$ cat config.mk
export PLATFORM = asap7
export DESIGN_NAME = counter_timer_arbiter
export DESIGN_NICKNAME = d
export VERILOG_FILES = /design/src/rtl/counter_timer_arbiter_pkg.sv /design/src/rtl/counter_timer_arbiter_rr_arbiter.sv /design/src/rtl/counter_timer_arbiter.sv
export SDC_FILE = /design/constraint.sdc
export NUM_CORES = 1
export LEC_CHECK = 0
export ABC_AREA = 1
export BUFFER_PORTS_ARGS = -buffer_cell BUFx3_ASAP7_75t_R
export CORE_MARGIN = 0.5
export CORE_UTILIZATION = 53
export CORNER = WC
export DETAILED_ROUTE_END_ITERATION = 12
export PLACE_DENSITY = 0.77
export SETUP_SLACK_MARGIN = 50.0
export SLEW_MARGIN = 25
export SYNTH_ARGS = -nofsm -noshare
export SYNTH_HDL_FRONTEND = slang
export SYNTH_SLANG_ARGS = --single-unit
$ cat constraint.sdc
# times in ps, capacitances in fF
create_clock -name clk -period 565 [get_ports clk]
set_input_delay 0 -clock clk [delete_from_list [all_inputs] [get_ports clk]]
set_output_delay 0 -clock clk [all_outputs]
set_load 1 [all_outputs]
$ cat src/rtl/counter_timer_arbiter_pkg.sv
// Shared types and helpers for the counter/timer scheduler.
// Optional abort support is enabled by defining COUNTER_TIMER_ABORT_EN.
package counter_timer_pkg;

  localparam int DEF_CNT_W   = 4;
  localparam int DEF_NUM_REQ = 4;
  localparam int MAX_REQ     = 8;

  typedef enum logic [1:0] {
    ST_IDLE = 2'd0,
    ST_RUN  = 2'd1,
    ST_DONE = 2'd2
  } state_e;

  function automatic logic [MAX_REQ-1:0] onehot(input logic [2:0] idx);
    logic [MAX_REQ-1:0] vec;
    vec      = '0;
    vec[idx] = 1'b1;
    return vec;
  endfunction

endpackage

$ cat src/rtl/counter_timer_arbiter_rr_arbiter.sv
// Combinational round-robin search: first set request at or above ptr, wrapping.
module rr_arbiter
  import counter_timer_pkg::*;
#(
  parameter int NUM_REQ = DEF_NUM_REQ,
  parameter int IDX_W   = $clog2(NUM_REQ)
) (
  input  logic [NUM_REQ-1:0] req,
  input  logic [IDX_W-1:0]   ptr,
  output logic               valid,
  output logic [IDX_W-1:0]   idx
);

  logic [IDX_W-1:0] cand;
  logic             hit;

  // Walk candidates in rotated order; the first hit is kept.
  always_comb begin
    valid = 1'b0;
    idx   = '0;
    cand  = '0;
    hit   = 1'b0;
    for (int k = 0; k < NUM_REQ; k++) begin
      cand  = IDX_W'((int'(ptr) + k) % NUM_REQ);
      hit   = !valid && req[cand];
      idx   = hit ? cand : idx;
      valid = valid | hit;
    end
  end

endmodule

$ cat src/rtl/counter_timer_arbiter.sv
// Round-robin scheduler granting one shared interval counter to NUM_REQ requesters.
// Define COUNTER_TIMER_ABORT_EN to add the abort/aborted ports.
module counter_timer_arbiter
  import counter_timer_pkg::*;
#(
  parameter int NUM_REQ = DEF_NUM_REQ,
  parameter int CNT_W   = DEF_CNT_W
) (
  input  logic                     clk,
  input  logic                     reset,
  input  logic [NUM_REQ-1:0]       req,
  input  logic [NUM_REQ*CNT_W-1:0] req_len,
`ifdef COUNTER_TIMER_ABORT_EN
  input  logic                     abort,
  output logic                     aborted,
`endif
  output logic [NUM_REQ-1:0]       grant,
  output logic [NUM_REQ-1:0]       done,
  output logic                     busy,
  output logic [CNT_W-1:0]         count
);

  localparam int IDX_W = $clog2(NUM_REQ);
  localparam logic [IDX_W-1:0] LAST_IDX = IDX_W'(NUM_REQ - 1);

  state_e             state_q, state_d;
  logic [IDX_W-1:0]   owner_q, owner_d;
  logic [IDX_W-1:0]   rr_ptr_q, rr_ptr_d;
  logic [CNT_W-1:0]   len_q, len_d;
  logic [CNT_W-1:0]   count_q, count_d;
  logic [NUM_REQ-1:0] grant_q, grant_d;
  logic [NUM_REQ-1:0] done_q, done_d;
  logic               busy_q, busy_d;
  logic               arb_valid;
  logic [IDX_W-1:0]   arb_idx;
  logic               abort_s;

`ifdef COUNTER_TIMER_ABORT_EN
  logic aborted_q, aborted_d;
  assign abort_s = abort;
  assign aborted = aborted_q;
`else
  assign abort_s = 1'b0;
`endif

  rr_arbiter #(
    .NUM_REQ (NUM_REQ),
    .IDX_W   (IDX_W)
  ) u_rr_arbiter (
    .req   (req),
    .ptr   (rr_ptr_q),
    .valid (arb_valid),
    .idx   (arb_idx)
  );

  // Next-state and next-output logic for the grant/count/done sequence.
  always_comb begin
    state_d  = state_q;
    owner_d  = owner_q;
    rr_ptr_d = rr_ptr_q;
    len_d    = len_q;
    count_d  = count_q;
    grant_d  = grant_q;
    done_d   = done_q;
`ifdef COUNTER_TIMER_ABORT_EN
    aborted_d = aborted_q;
`endif
    case (state_q)
      ST_IDLE: begin
        if (arb_valid) begin
          state_d = ST_RUN;
          owner_d = arb_idx;
          len_d   = req_len[int'(arb_idx)*CNT_W +: CNT_W];
          count_d = '0;
          grant_d = NUM_REQ'(onehot(3'(arb_idx)));
        end else begin
          state_d = ST_IDLE;
        end
      end
      ST_RUN: begin
        // The compare stops the count, so an all-ones length never wraps.
        if ((count_q == len_q) || abort_s) begin
          state_d = ST_DONE;
          done_d  = grant_q;
`ifdef COUNTER_TIMER_ABORT_EN
          aborted_d = abort_s;
`endif
        end else begin
          count_d = count_q + CNT_W'(1);
        end
      end
      ST_DONE: begin
        state_d  = ST_IDLE;
        grant_d  = '0;
        done_d   = '0;
        count_d  = '0;
        rr_ptr_d = (owner_q == LAST_IDX) ? '0 : owner_q + IDX_W'(1);
`ifdef COUNTER_TIMER_ABORT_EN
        aborted_d = 1'b0;
`endif
      end
      default: begin
        state_d = ST_IDLE;
        grant_d = '0;
        done_d  = '0;
        count_d = '0;
`ifdef COUNTER_TIMER_ABORT_EN
        aborted_d = 1'b0;
`endif
      end
    endcase
    busy_d = (state_d != ST_IDLE);
  end

  // State and output registers with synchronous reset.
  always_ff @(posedge clk) begin
    if (reset) begin
      state_q  <= ST_IDLE;
      owner_q  <= '0;
      rr_ptr_q <= '0;
      len_q    <= '0;
      count_q  <= '0;
      grant_q  <= '0;
      done_q   <= '0;
      busy_q   <= 1'b0;
`ifdef COUNTER_TIMER_ABORT_EN
      aborted_q <= 1'b0;
`endif
    end else begin
      state_q  <= state_d;
      owner_q  <= owner_d;
      rr_ptr_q <= rr_ptr_d;
      len_q    <= len_d;
      count_q  <= count_d;
      grant_q  <= grant_d;
      done_q   <= done_d;
      busy_q   <= busy_d;
`ifdef COUNTER_TIMER_ABORT_EN
      aborted_q <= aborted_d;
`endif
    end
  end

  assign grant = grant_q;
  assign done  = done_q;
  assign busy  = busy_q;
  assign count = count_q;

endmodule
==> results_dict.tcl, run 1 <==
set metrics [dict create \
    status "complete, no violations" \
    ios 35 \
    nets 301 \
    hold_depth 6 \
    avgRoutedWirePerCell_microns 1.28 \
    drive_above_1_share 0.464 \
    crit_arrival_ps 553 \
    critical_path.most_common_cell "OAI21x1" \
    tightest_slew_ps 150 \
    critPathBufInv 4 \
    dieArea_sq_um 62.9 \
    avgSynthCellArea_sq_um 0.120 \
    timing.rr.start "rr_ptr_q[0]" \
    cts_tree "built" \
    seqPwrFrac 0.240 \
    route.m4.wl_microns 20 \
    maxSlewViolCount 0 \
    slew-limit-headroom 0.531 \
    start_kind "register" \
    ys.warnings.count 1 \
    p_sw_frac 0.441 \
    gp_congestion 0.501 \
    grt_max_degree 17 \
    wl_m2_microns 168 \
    layout_commonest_cell "BUFx3" \
    rsz0062_at_grt "yes" \
    synthFlopType "DFFHQNx1" \
    core_area_sq_um 46.3 \
    diodes 0 \
    synth_cell_types 29 \
    fmax_mhz 2000 \
    root_buffer "BUFx2" \
    numCtsBuffers 3 \
    cp.required_ps 617 \
    grt_pass1_wl_microns 694 \
    syn_area_sq_um 25.5 \
    crit_family "buffers and inverters" \
    cts.clk_slew.worst_paths_ps 60 \
    min_to "len_q[3]" \
    multi_input_area_sq_um 16.1 \
    die_h_microns 7.93 \
    vias 1863 \
    p_leak_nw 404 \
    internal_power_w 0.000147 \
    place_hpwl_microns 313 \
    first_global_vias 1806 \
    cp_slowest_stage_delay_ps 96 \
    path_cells "BUFx2 -> XNOR2x2 -> OAI21x1 -> NAND2x2 -> BUFx3 -> OAI21x1 -> OAI21x1 -> BUFx2 -> INVx2 -> AND3x1 -> OA21x2" \
    dr.pass1.iters 4 \
    final_cell_mix "44 x BUFx3, 32 x BUFx2, 30 x NAND2x1, 26 x INVx1, 22 x DFFHQNx1" \
    ff2ff_setup_slack_ps 64 \
    route.m3.wl_microns 207 \
    vdd_drop_max_mv 2.31 \
    cap_violations 0 \
    place.port_buffers 34 \
    h-tree-depth 1 \
    fin_setup_tns_ps 0 \
    finalCoreUtilization 0.703 \
    power_frac_comb 0.697 \
    synth_top_area_cell "DFFHQNx1" \
    synth_top_area_share 0.263 \
    synth.yosys.seq_area_share 0.263 \
    period_minus_slack_ps 501 \
    vias_per_cell 5.68 \
    cts.path.max_buffers 2 \
    reg2reg_depth 11 \
    synth.area.top_cells "DFFHQNx1 26%, NAND2x1 11%, AOI21x1 8.7%" \
    cp-end-kind "register" \
    regArea_sq_um 6.72 \
    grt_overflow 0 \
    hold_viol 0 \
    placementRows 25 \
    cts.sinks 23 \
    setup_viol_count_final 0 \
    path_max_fanout 6 \
    post-route-period-util 0.887 \
    drt-initial-drc-count 16 \
    syn2layout_area_growth_pct 27.7 \
    p_per_area_nw_per_um2 8100 \
    ys_ff_latch 23 \
    ant_nets 0 \
    synth_nets 235 \
    hold_path.class "input pin to register" \
    crit_type "register to register" \
    async_reset_ff_frac 0 \
    initial_core_util 0.551 \
    fin_worst_skew_ps 7.57 \
    postSynthCellCount 213 \
    crit_slowest_cell "DFFHQNx1" \
    fillers 246 \
    fp.dieW_microns 7.93 \
    p_switching_w 0.000116 \
    insertion_delay_ps 72 \
    wirelength_microns 420 \
    drc 0 \
    grt.total_usage 0.0883 \
    clkPwrFrac 0.063 \
    hold_start "req_len[11]" \
    regToRegEndpoint "grant[1]" \
]
-- power groups by stage --
stage | Combinational, W | Sequential (W) | Clock, W
after floorplan | 0.000144 | 0.0000636 | 0
after detailed placement | 0.000157 | 0.0000653 | 0
after CTS | 0.000168 | 0.0000632 | 0.0000169
after global placement | 0.000156 | 0.0000654 | 0
final | 0.000184 | 0.0000633 | 0.0000166
after global routing | 0.000193 | 0.0000640 | 0.0000179
-- Yosys cell counts (4+ instances only) --
master and n:
NAND2x1 33, INVx1 27, DFFHQNx1 23, AOI21x1 19, NOR2x1 14, OAI21x1 13
BUFx2 11, NAND3x1 10, AND2x2 7, OA21x2 7, OR2x2 6, XOR2x2 6
OA211x2 5, AO32x1 4
-- cell type report --
cell class | instances | area share
multi-input combinational | 144 | 0.495
sequential | 23 | 0.206
timing repair buffer | 77 | 0.202
tap | 50 | 0.0448
inverter | 30 | 0.0421
clock buffer | 4 | 0.00896
-- repair_timing --
item / CTS / global route
setup endpoints to repair: 5 / 4
endpoints found under the hold margin: 7 / 0
setup buffers: 6 / 13
pin swaps: 2 / 14
hold buffers: 19 / 0
resized for setup: 3 / 9
gates cloned: 0 / 1
-- registers in the layout, summed over array words and instances (netlist names) --
| name | count |
|---|---|
| busy | 1 |
| len_q | 4 |
| count | 4 |
| done | 4 |
| rr_ptr_q | 2 |
| state_q | 2 |
| owner_q | 2 |
| grant | 4 |
-- cells by family after synthesis --
group,count (synthesis),share of synthesized area
compound gates,53,0.240
xor+xnor,7,0.0441
buf+inv,46,0.116
flops,23,0.263
simple gates,84,0.338
-- metrics by stage --
| step | setup WS, ps | std cells | hold WS (ps) | total power [W] | instance area, sq um |
|---|---|---|---|---|---|
| floorplan | 68.5 | 213 | 37.2 | 0.000207 | 25.5 |
| global route | 45.1 | 328 | 11.0 | 0.000275 | 32.6 |
| detailed placement | 33.6 | 285 | 33.9 | 0.000222 | 28.7 |
| CTS | 52.1 | 314 | 10.1 | 0.000248 | 31.1 |
| finish | 64.1 | 328 | 10.3 | 0.000264 | 32.6 |
| global placement | 47.0 | 285 | 34.1 | 0.000221 | 28.7 |
-- routing by layer --
layer,GRT usage,vias to the layer above,share of wire
M6,0,0,0
M4,0.0104,23,0.048
M5,0.0321,0,0.052
M3,0.187,69,0.49
M1,-,810,-
M2,0.195,961,0.40
M7,0,-,0
-- how the worst max path moves through the flow --
stage                startpoint        to  slack, ps  cells after the start
floorplan           rr_ptr_q[0]  grant[0]         69                     11
global placement    rr_ptr_q[0]  len_q[1]         47                     12
detailed placement  rr_ptr_q[0]  len_q[2]         34                     12
CTS                 rr_ptr_q[0]  len_q[2]         52                     11
global route        rr_ptr_q[0]  grant[0]         45                     12
finish              rr_ptr_q[0]  grant[1]         64                     11
-- worst min-delay path, cell delays in order --
cell,delay (ps)
BUFx2,23
BUFx3,25
NAND2x1,17
AOI21x1,15
OAI21x1,18
AOI21x1,15
(Power assumes the default switching activity.)
==> inputs of run 2 (changes only) <==
- ABC_AREA: 1 -> default
- PLACE_DENSITY: 0.77 -> 0.8
==> run 2 against run 1 <==
Setup slack improved by 88 ps. Sequential cell count did not move. Maximum frequency is 21% higher. Die area down 22%. Combinational power shrank 73%. Hold slack worse by 0.69 ps. Sequential power fell by 14%. Sequential share of layout area increased by 7.6 points. Non-clock buffer count decreased by 32. Largest cell class unchanged.
==> results_dict.tcl, run 2 <==
set metrics [dict create \
    wl_m2_microns 119 \
    status "complete, no violations" \
    cp.required_ps 619 \
    vias 1535 \
    vias_per_cell 6.62 \
    dr.pass1.iters 4 \
    cts_tree "built" \
    p_total_w 0.000135 \
    avgRoutedWirePerCell_microns 1.53 \
    post-route-period-util 0.731 \
    core_area_sq_um 35.3 \
    async_reset_ff_frac 0 \
    hold_viol 0 \
    ios 35 \
    synth_cell_types 26 \
    synth_most_common_cell "DFFHQNx1" \
    start_kind "register" \
    hold_path.class "input pin to register" \
    fmax_mhz 2420 \
    drt-initial-drc-count 59 \
    place_hpwl_microns 284 \
    internal_power_w 0.0000927 \
    p_switching_w 0.0000419 \
    synth_top_area_share 0.352 \
    grt_pass1_wl_microns 599 \
    p_per_area_nw_per_um2 5690 \
    place.port_buffers 34 \
    syn_area_sq_um 19.1 \
    synthFlopType "DFFHQNx1" \
    layout_commonest_cell "BUFx3" \
    reg2reg_depth 6 \
    fin_setup_tns_ps 0 \
    drive_above_1_share 0.447 \
    cts.sinks 23 \
    seqPwrFrac 0.403 \
    drc 0 \
    synth_top_area_cell "DFFHQNx1" \
    synth.yosys.seq_area_share 0.352 \
    fin_cells 232 \
    crit_type "register to register" \
    cap_violations 0 \
    min_to "count[3]" \
    postSynthCellCount 150 \
    regToRegEndpoint "len_q[2]" \
    numCtsBuffers 3 \
    cts-resized-gates 0 \
    cp-startpoint "rr_ptr_q[0]" \
    placementRows 22 \
    route.m4.wl_microns 27 \
    fp.dieW_microns 7.00 \
    die_h_microns 7.00 \
    p_leak_nw 306 \
    rsz0062_at_grt "no" \
    fin_worst_skew_ps 10.3 \
    ff2ff_setup_slack_ps 152 \
    cts_post_setup_buffers_inserted 0 \
    top_layer "M5" \
    synth.area.top_cells "DFFHQNx1 35%, OA211x2 8.6%, AO21x1 6.4%" \
    cts.path.max_buffers 2 \
    ys_ff_latch 23 \
    grt_overflow 0 \
    h-tree-depth 1 \
    dieArea_sq_um 48.9 \
    initial_core_util 0.540 \
    synth_nets 172 \
    root_buffer "BUFx2" \
    synth_common_cells "23 x DFFHQNx1, 21 x INVx1, 14 x AO21x1, 14 x OA211x2, 7 x NAND2x1" \
    tightest_slew_ps 146 \
    period_minus_slack_ps 413 \
    avgSynthCellArea_sq_um 0.127 \
    hold_start "req[0]" \
    wirelength_microns 356 \
    timing.rr.start "rr_ptr_q[0]" \
    ant_nets 0 \
    setup_viol_count_final 0 \
    slew-limit-headroom 0.544 \
    final_cell_mix "34 x BUFx3, 23 x DFFHQNx1, 21 x INVx1" \
    syn2layout_area_growth_pct 24.4 \
    p_sw_frac 0.311 \
    path_max_fanout 10 \
    crit_arrival_ps 467 \
    grt.total_usage 0.0966 \
    vdd_drop_max_mv 2.02 \
    cp-end-kind "register" \
    cts.clk_slew.worst_paths_ps 68 \
    hold_depth 4 \
    power_frac_comb 0.373 \
    insertion_delay_ps 76 \
    diodes 0 \
    placed_cells_incl_taps 217 \
    first_global_vias 1475 \
    ys.warnings.count 1 \
    gp_congestion 0.473 \
    grt_max_degree 15 \
    fillers 200 \
    route.m3.wl_microns 187 \
    clkPwrFrac 0.225 \
    nets 211 \
    maxSlewViolCount 0 \
]
## run 2: cell types whose count changed in the layout (fill, tap and decap cells not counted), moves of 6 or more
| cell | before | now |
|---|---|---|
| BUFx2 | 32 | 14 |
| AOI21x1 | 19 | 5 |
| NAND3x1 | 10 | 1 |
| NAND2x2 | 6 | 0 |
| NAND2x1 | 30 | 7 |
| NOR2x1 | 12 | 6 |
| AO21x1 | 3 | 14 |
| OA211x2 | 5 | 14 |
| OAI21x1 | 13 | 3 |
| BUFx3 | 44 | 34 |
## run 2: repair_timing
item | in CTS | in global routing
hold buffers | 11 | 0
endpoints found under the hold margin | 9 | 0
endpoints found under the setup margin | 0 | 0
## run 2: worst max-delay path by stage
stage                     endpoint  slack (ps)  cells after the start
after floorplan            done[0]         188                      5
after global placement     done[3]         180                      4
after detailed placement   done[0]         169                      4
after CTS                 len_q[2]         152                      6
after global routing      len_q[2]         138                      6
final                     len_q[2]         152                      6
## run 2: cell families after synthesis
| group | share of synthesized area |
|---|---|
| buf+inv | 0.104 |
| simple gates | 0.175 |
| xor+xnor | 0.0421 |
| flops | 0.352 |
| compound gates | 0.327 |
## run 2: routing by layer
layer | up-vias | GRT usage
M7 | - | 0
M2 | 795 | 0.188
M4 | 28 | 0.0273
M5 | 0 | 0.0417
M6 | 0 | 0
M1 | 610 | -
M3 | 102 | 0.211
## run 2: layout make-up
type	instances	area (sq um)	area share
flip-flops and latches	23	6.71	0.283
clock buffers	4	0.656	0.0277
inverters	21	0.919	0.0387
well taps	44	1.28	0.0541
multi-input cells	95	10.4	0.437
repair buffers	45	3.78	0.159
## run 2: worst max-delay path, cell delays in order, from the launching register on
cell,delay [ps]
DFFHQNx1,116
NAND2x1,26
OA211x2,76
OAI21x1,63
AO21x1,45
AO222x2,38
BUFx2,26
## run 2: power groups by stage
stage	clock network [W]	registers, W	logic, W
final	0.0000303	0.0000544	0.0000503
after global routing	0.0000316	0.0000548	0.0000525
after CTS	0.0000304	0.0000543	0.0000502
after detailed placement	0	0.0000560	0.0000478
after global placement	0	0.0000559	0.0000468
after floorplan	0	0.0000541	0.0000440
## run 2: metrics by stage
step,utilization,area (sq um),setup slack [ps],hold slack (ps)
floorplan,-,19.1,188,37.9
global placement,0.631,22.2,180,40.5
detailed placement,0.631,22.2,169,41.5
CTS,0.672,23.7,152,9.59
global route,0.672,23.7,138,8.96
finish,0.672,23.7,152,9.56
==> inputs of run 3 (changes only) <==
- clock period: 565 -> 400 ps (I/O delays scaled with it)
==> run 3 against run 2 <==
Setup slack lost 110 ps. Wire length grew 12%. Die area is the same. Critical path type unchanged. Critical endpoint is now len_q[0].
==> results_dict.tcl, run 3 (synthesis gave the netlist of run 2 again) <==
set metrics [dict create \
    busiest_layer "M3" \
    insertion_delay_ps 73 \
    post-route-period-util 0.906 \
    grt_overflow 0 \
    dieArea_sq_um 48.9 \
    min_to "count[0]" \
    dr.pass1.iters 2 \
    ant_nets 0 \
    layout_commonest_cell "BUFx3" \
    timing.rr.start "rr_ptr_q[0]" \
    grt_max_degree 14 \
    m3_usage 0.237 \
    maxSlewViolCount 0 \
    drc 0 \
    setup_viol_count_final 0 \
    finalCoreUtilization 0.705 \
    path_max_fanout 5 \
    crit_type "register to register" \
    cts_tree "built" \
    drt-initial-drc-count 45 \
    numCtsBuffers 3 \
    crit_arrival_ps 436 \
    hold_start "reset" \
    avgRoutedWirePerCell_microns 1.60 \
    first_global_vias 1551 \
    wirelength_microns 399 \
    cp.required_ps 473 \
    reg2reg_depth 5 \
    ios 35 \
    vias_per_cell 6.55 \
    fp.dieW_microns 7.00 \
    cts.path.max_buffers 2 \
    status "complete, no violations" \
    fin_worst_skew_ps 7.19 \
    place.port_buffers 34 \
    regToRegEndpoint "len_q[0]" \
    core_area_sq_um 35.3 \
    fmax_mhz 2760 \
    use_m4 0.0264 \
    gp_congestion 0.483 \
    initial_core_util 0.540 \
    tightest_slew_ps 100 \
    drive_above_1_share 0.493 \
    place_hpwl_microns 288 \
    final_cell_mix "35 x BUFx3, 27 x BUFx2, 23 x DFFHQNx1, 21 x INVx1, 16 x OA211x2" \
    slew-limit-headroom 0.687 \
    syn2layout_area_growth_pct 30.5 \
    hold_path.class "input pin to register" \
    placementRows 22 \
    start_kind "register" \
    gr-usage-m2 0.205 \
    cts.clk_slew.worst_paths_ps 62 \
    nets 228 \
    p_leak_nw 319 \
    fin_setup_tns_ps 0 \
    ff2ff_setup_slack_ps 38 \
    vdd_drop_max_mv 2.49 \
    grt.total_usage 0.105 \
    root_buffer "BUFx2" \
    die_h_microns 7.00 \
    rsz0062_at_grt "yes" \
    cp-end-kind "register" \
    hold_viol 0 \
    grt_pass1_wl_microns 653 \
    cts.sinks 23 \
    diodes 0 \
    period_minus_slack_ps 362 \
    vias 1630 \
    cap_violations 0 \
    hold_depth 5 \
    p_per_area_nw_per_um2 7480 \
    h-tree-depth 1 \
]
-- run 3: cell type report --
class / count / area, sq um
multi-input combinational: 98 / 10.7
timing repair buffer: 59 / 4.81
tap: 44 / 1.28
clock buffer: 4 / 0.423
sequential: 23 / 6.71
inverter: 21 / 0.919
fill: 176 / 10.4
-- run 3: worst max-delay path by stage --
stage | start | to | slack, ps | cells past startpoint
2_1_floorplan | count[0] | done[0] | 36 | 5
3_3_place_gp | rr_ptr_q[0] | len_q[1] | 36 | 5
3_5_place_dp | rr_ptr_q[0] | len_q[1] | 28 | 5
4_1_cts | rr_ptr_q[0] | len_q[0] | 40 | 5
5_1_grt | rr_ptr_q[0] | len_q[3] | 30 | 5
6_report | rr_ptr_q[0] | len_q[0] | 38 | 5
-- run 3: report_power, final --
| part | internal [W] | switching (W) | total, W |
|---|---|---|---|
| clock | 0.0000143 | 0.0000164 | 0.0000307 |
| combinational | 0.0000429 | 0.0000378 | 0.0000810 |
| sequential | 0.0000675 | 0.00000670 | 0.0000743 |
| total | 0.000125 | 0.0000610 | 0.000186 |
-- run 3: routing by layer --
| layer | vias to the layer above | routed length (microns) |
|---|---|---|
| M1 | 652 | - |
| M2 | 842 | 133 |
| M3 | 107 | 215 |
| M4 | 29 | 31 |
| M5 | 0 | 19 |
| M6 | 0 | 0 |
| M7 | - | 0 |
-- run 3: stage by stage --
step | cells | hold WS [ps] | total power, W | setup slack, ps | instance area (sq um)
4_1_cts | 248 | 9.29 | 0.000184 | 40.3 | 24.8
3_5_place_dp | 223 | 41.6 | 0.000149 | 27.7 | 22.7
6_report | 249 | 9.09 | 0.000186 | 37.6 | 24.9
5_1_grt | 249 | 10.2 | 0.000191 | 30.1 | 24.9
2_1_floorplan | 150 | 37.9 | 0.000139 | 35.7 | 19.1
3_3_place_gp | 223 | 40.7 | 0.000148 | 36.1 | 22.7
-- run 3: repair_timing --
action	4_1_cts	5_1_grt
setup endpoints to repair	14	15
hold buffers	11	0
cloned	3	0
setup buffers	7	1
gates resized for setup	1	1
hold endpoints to repair	9	0
pin swaps	9	11
-- run 3: worst max-delay path: stages, from the launching register on --
cell      delay [ps]
DFFHQNx1         109
NAND2x1           29
OA211x2           73
OA211x2           54
AO21x1            35
AO222x2           61
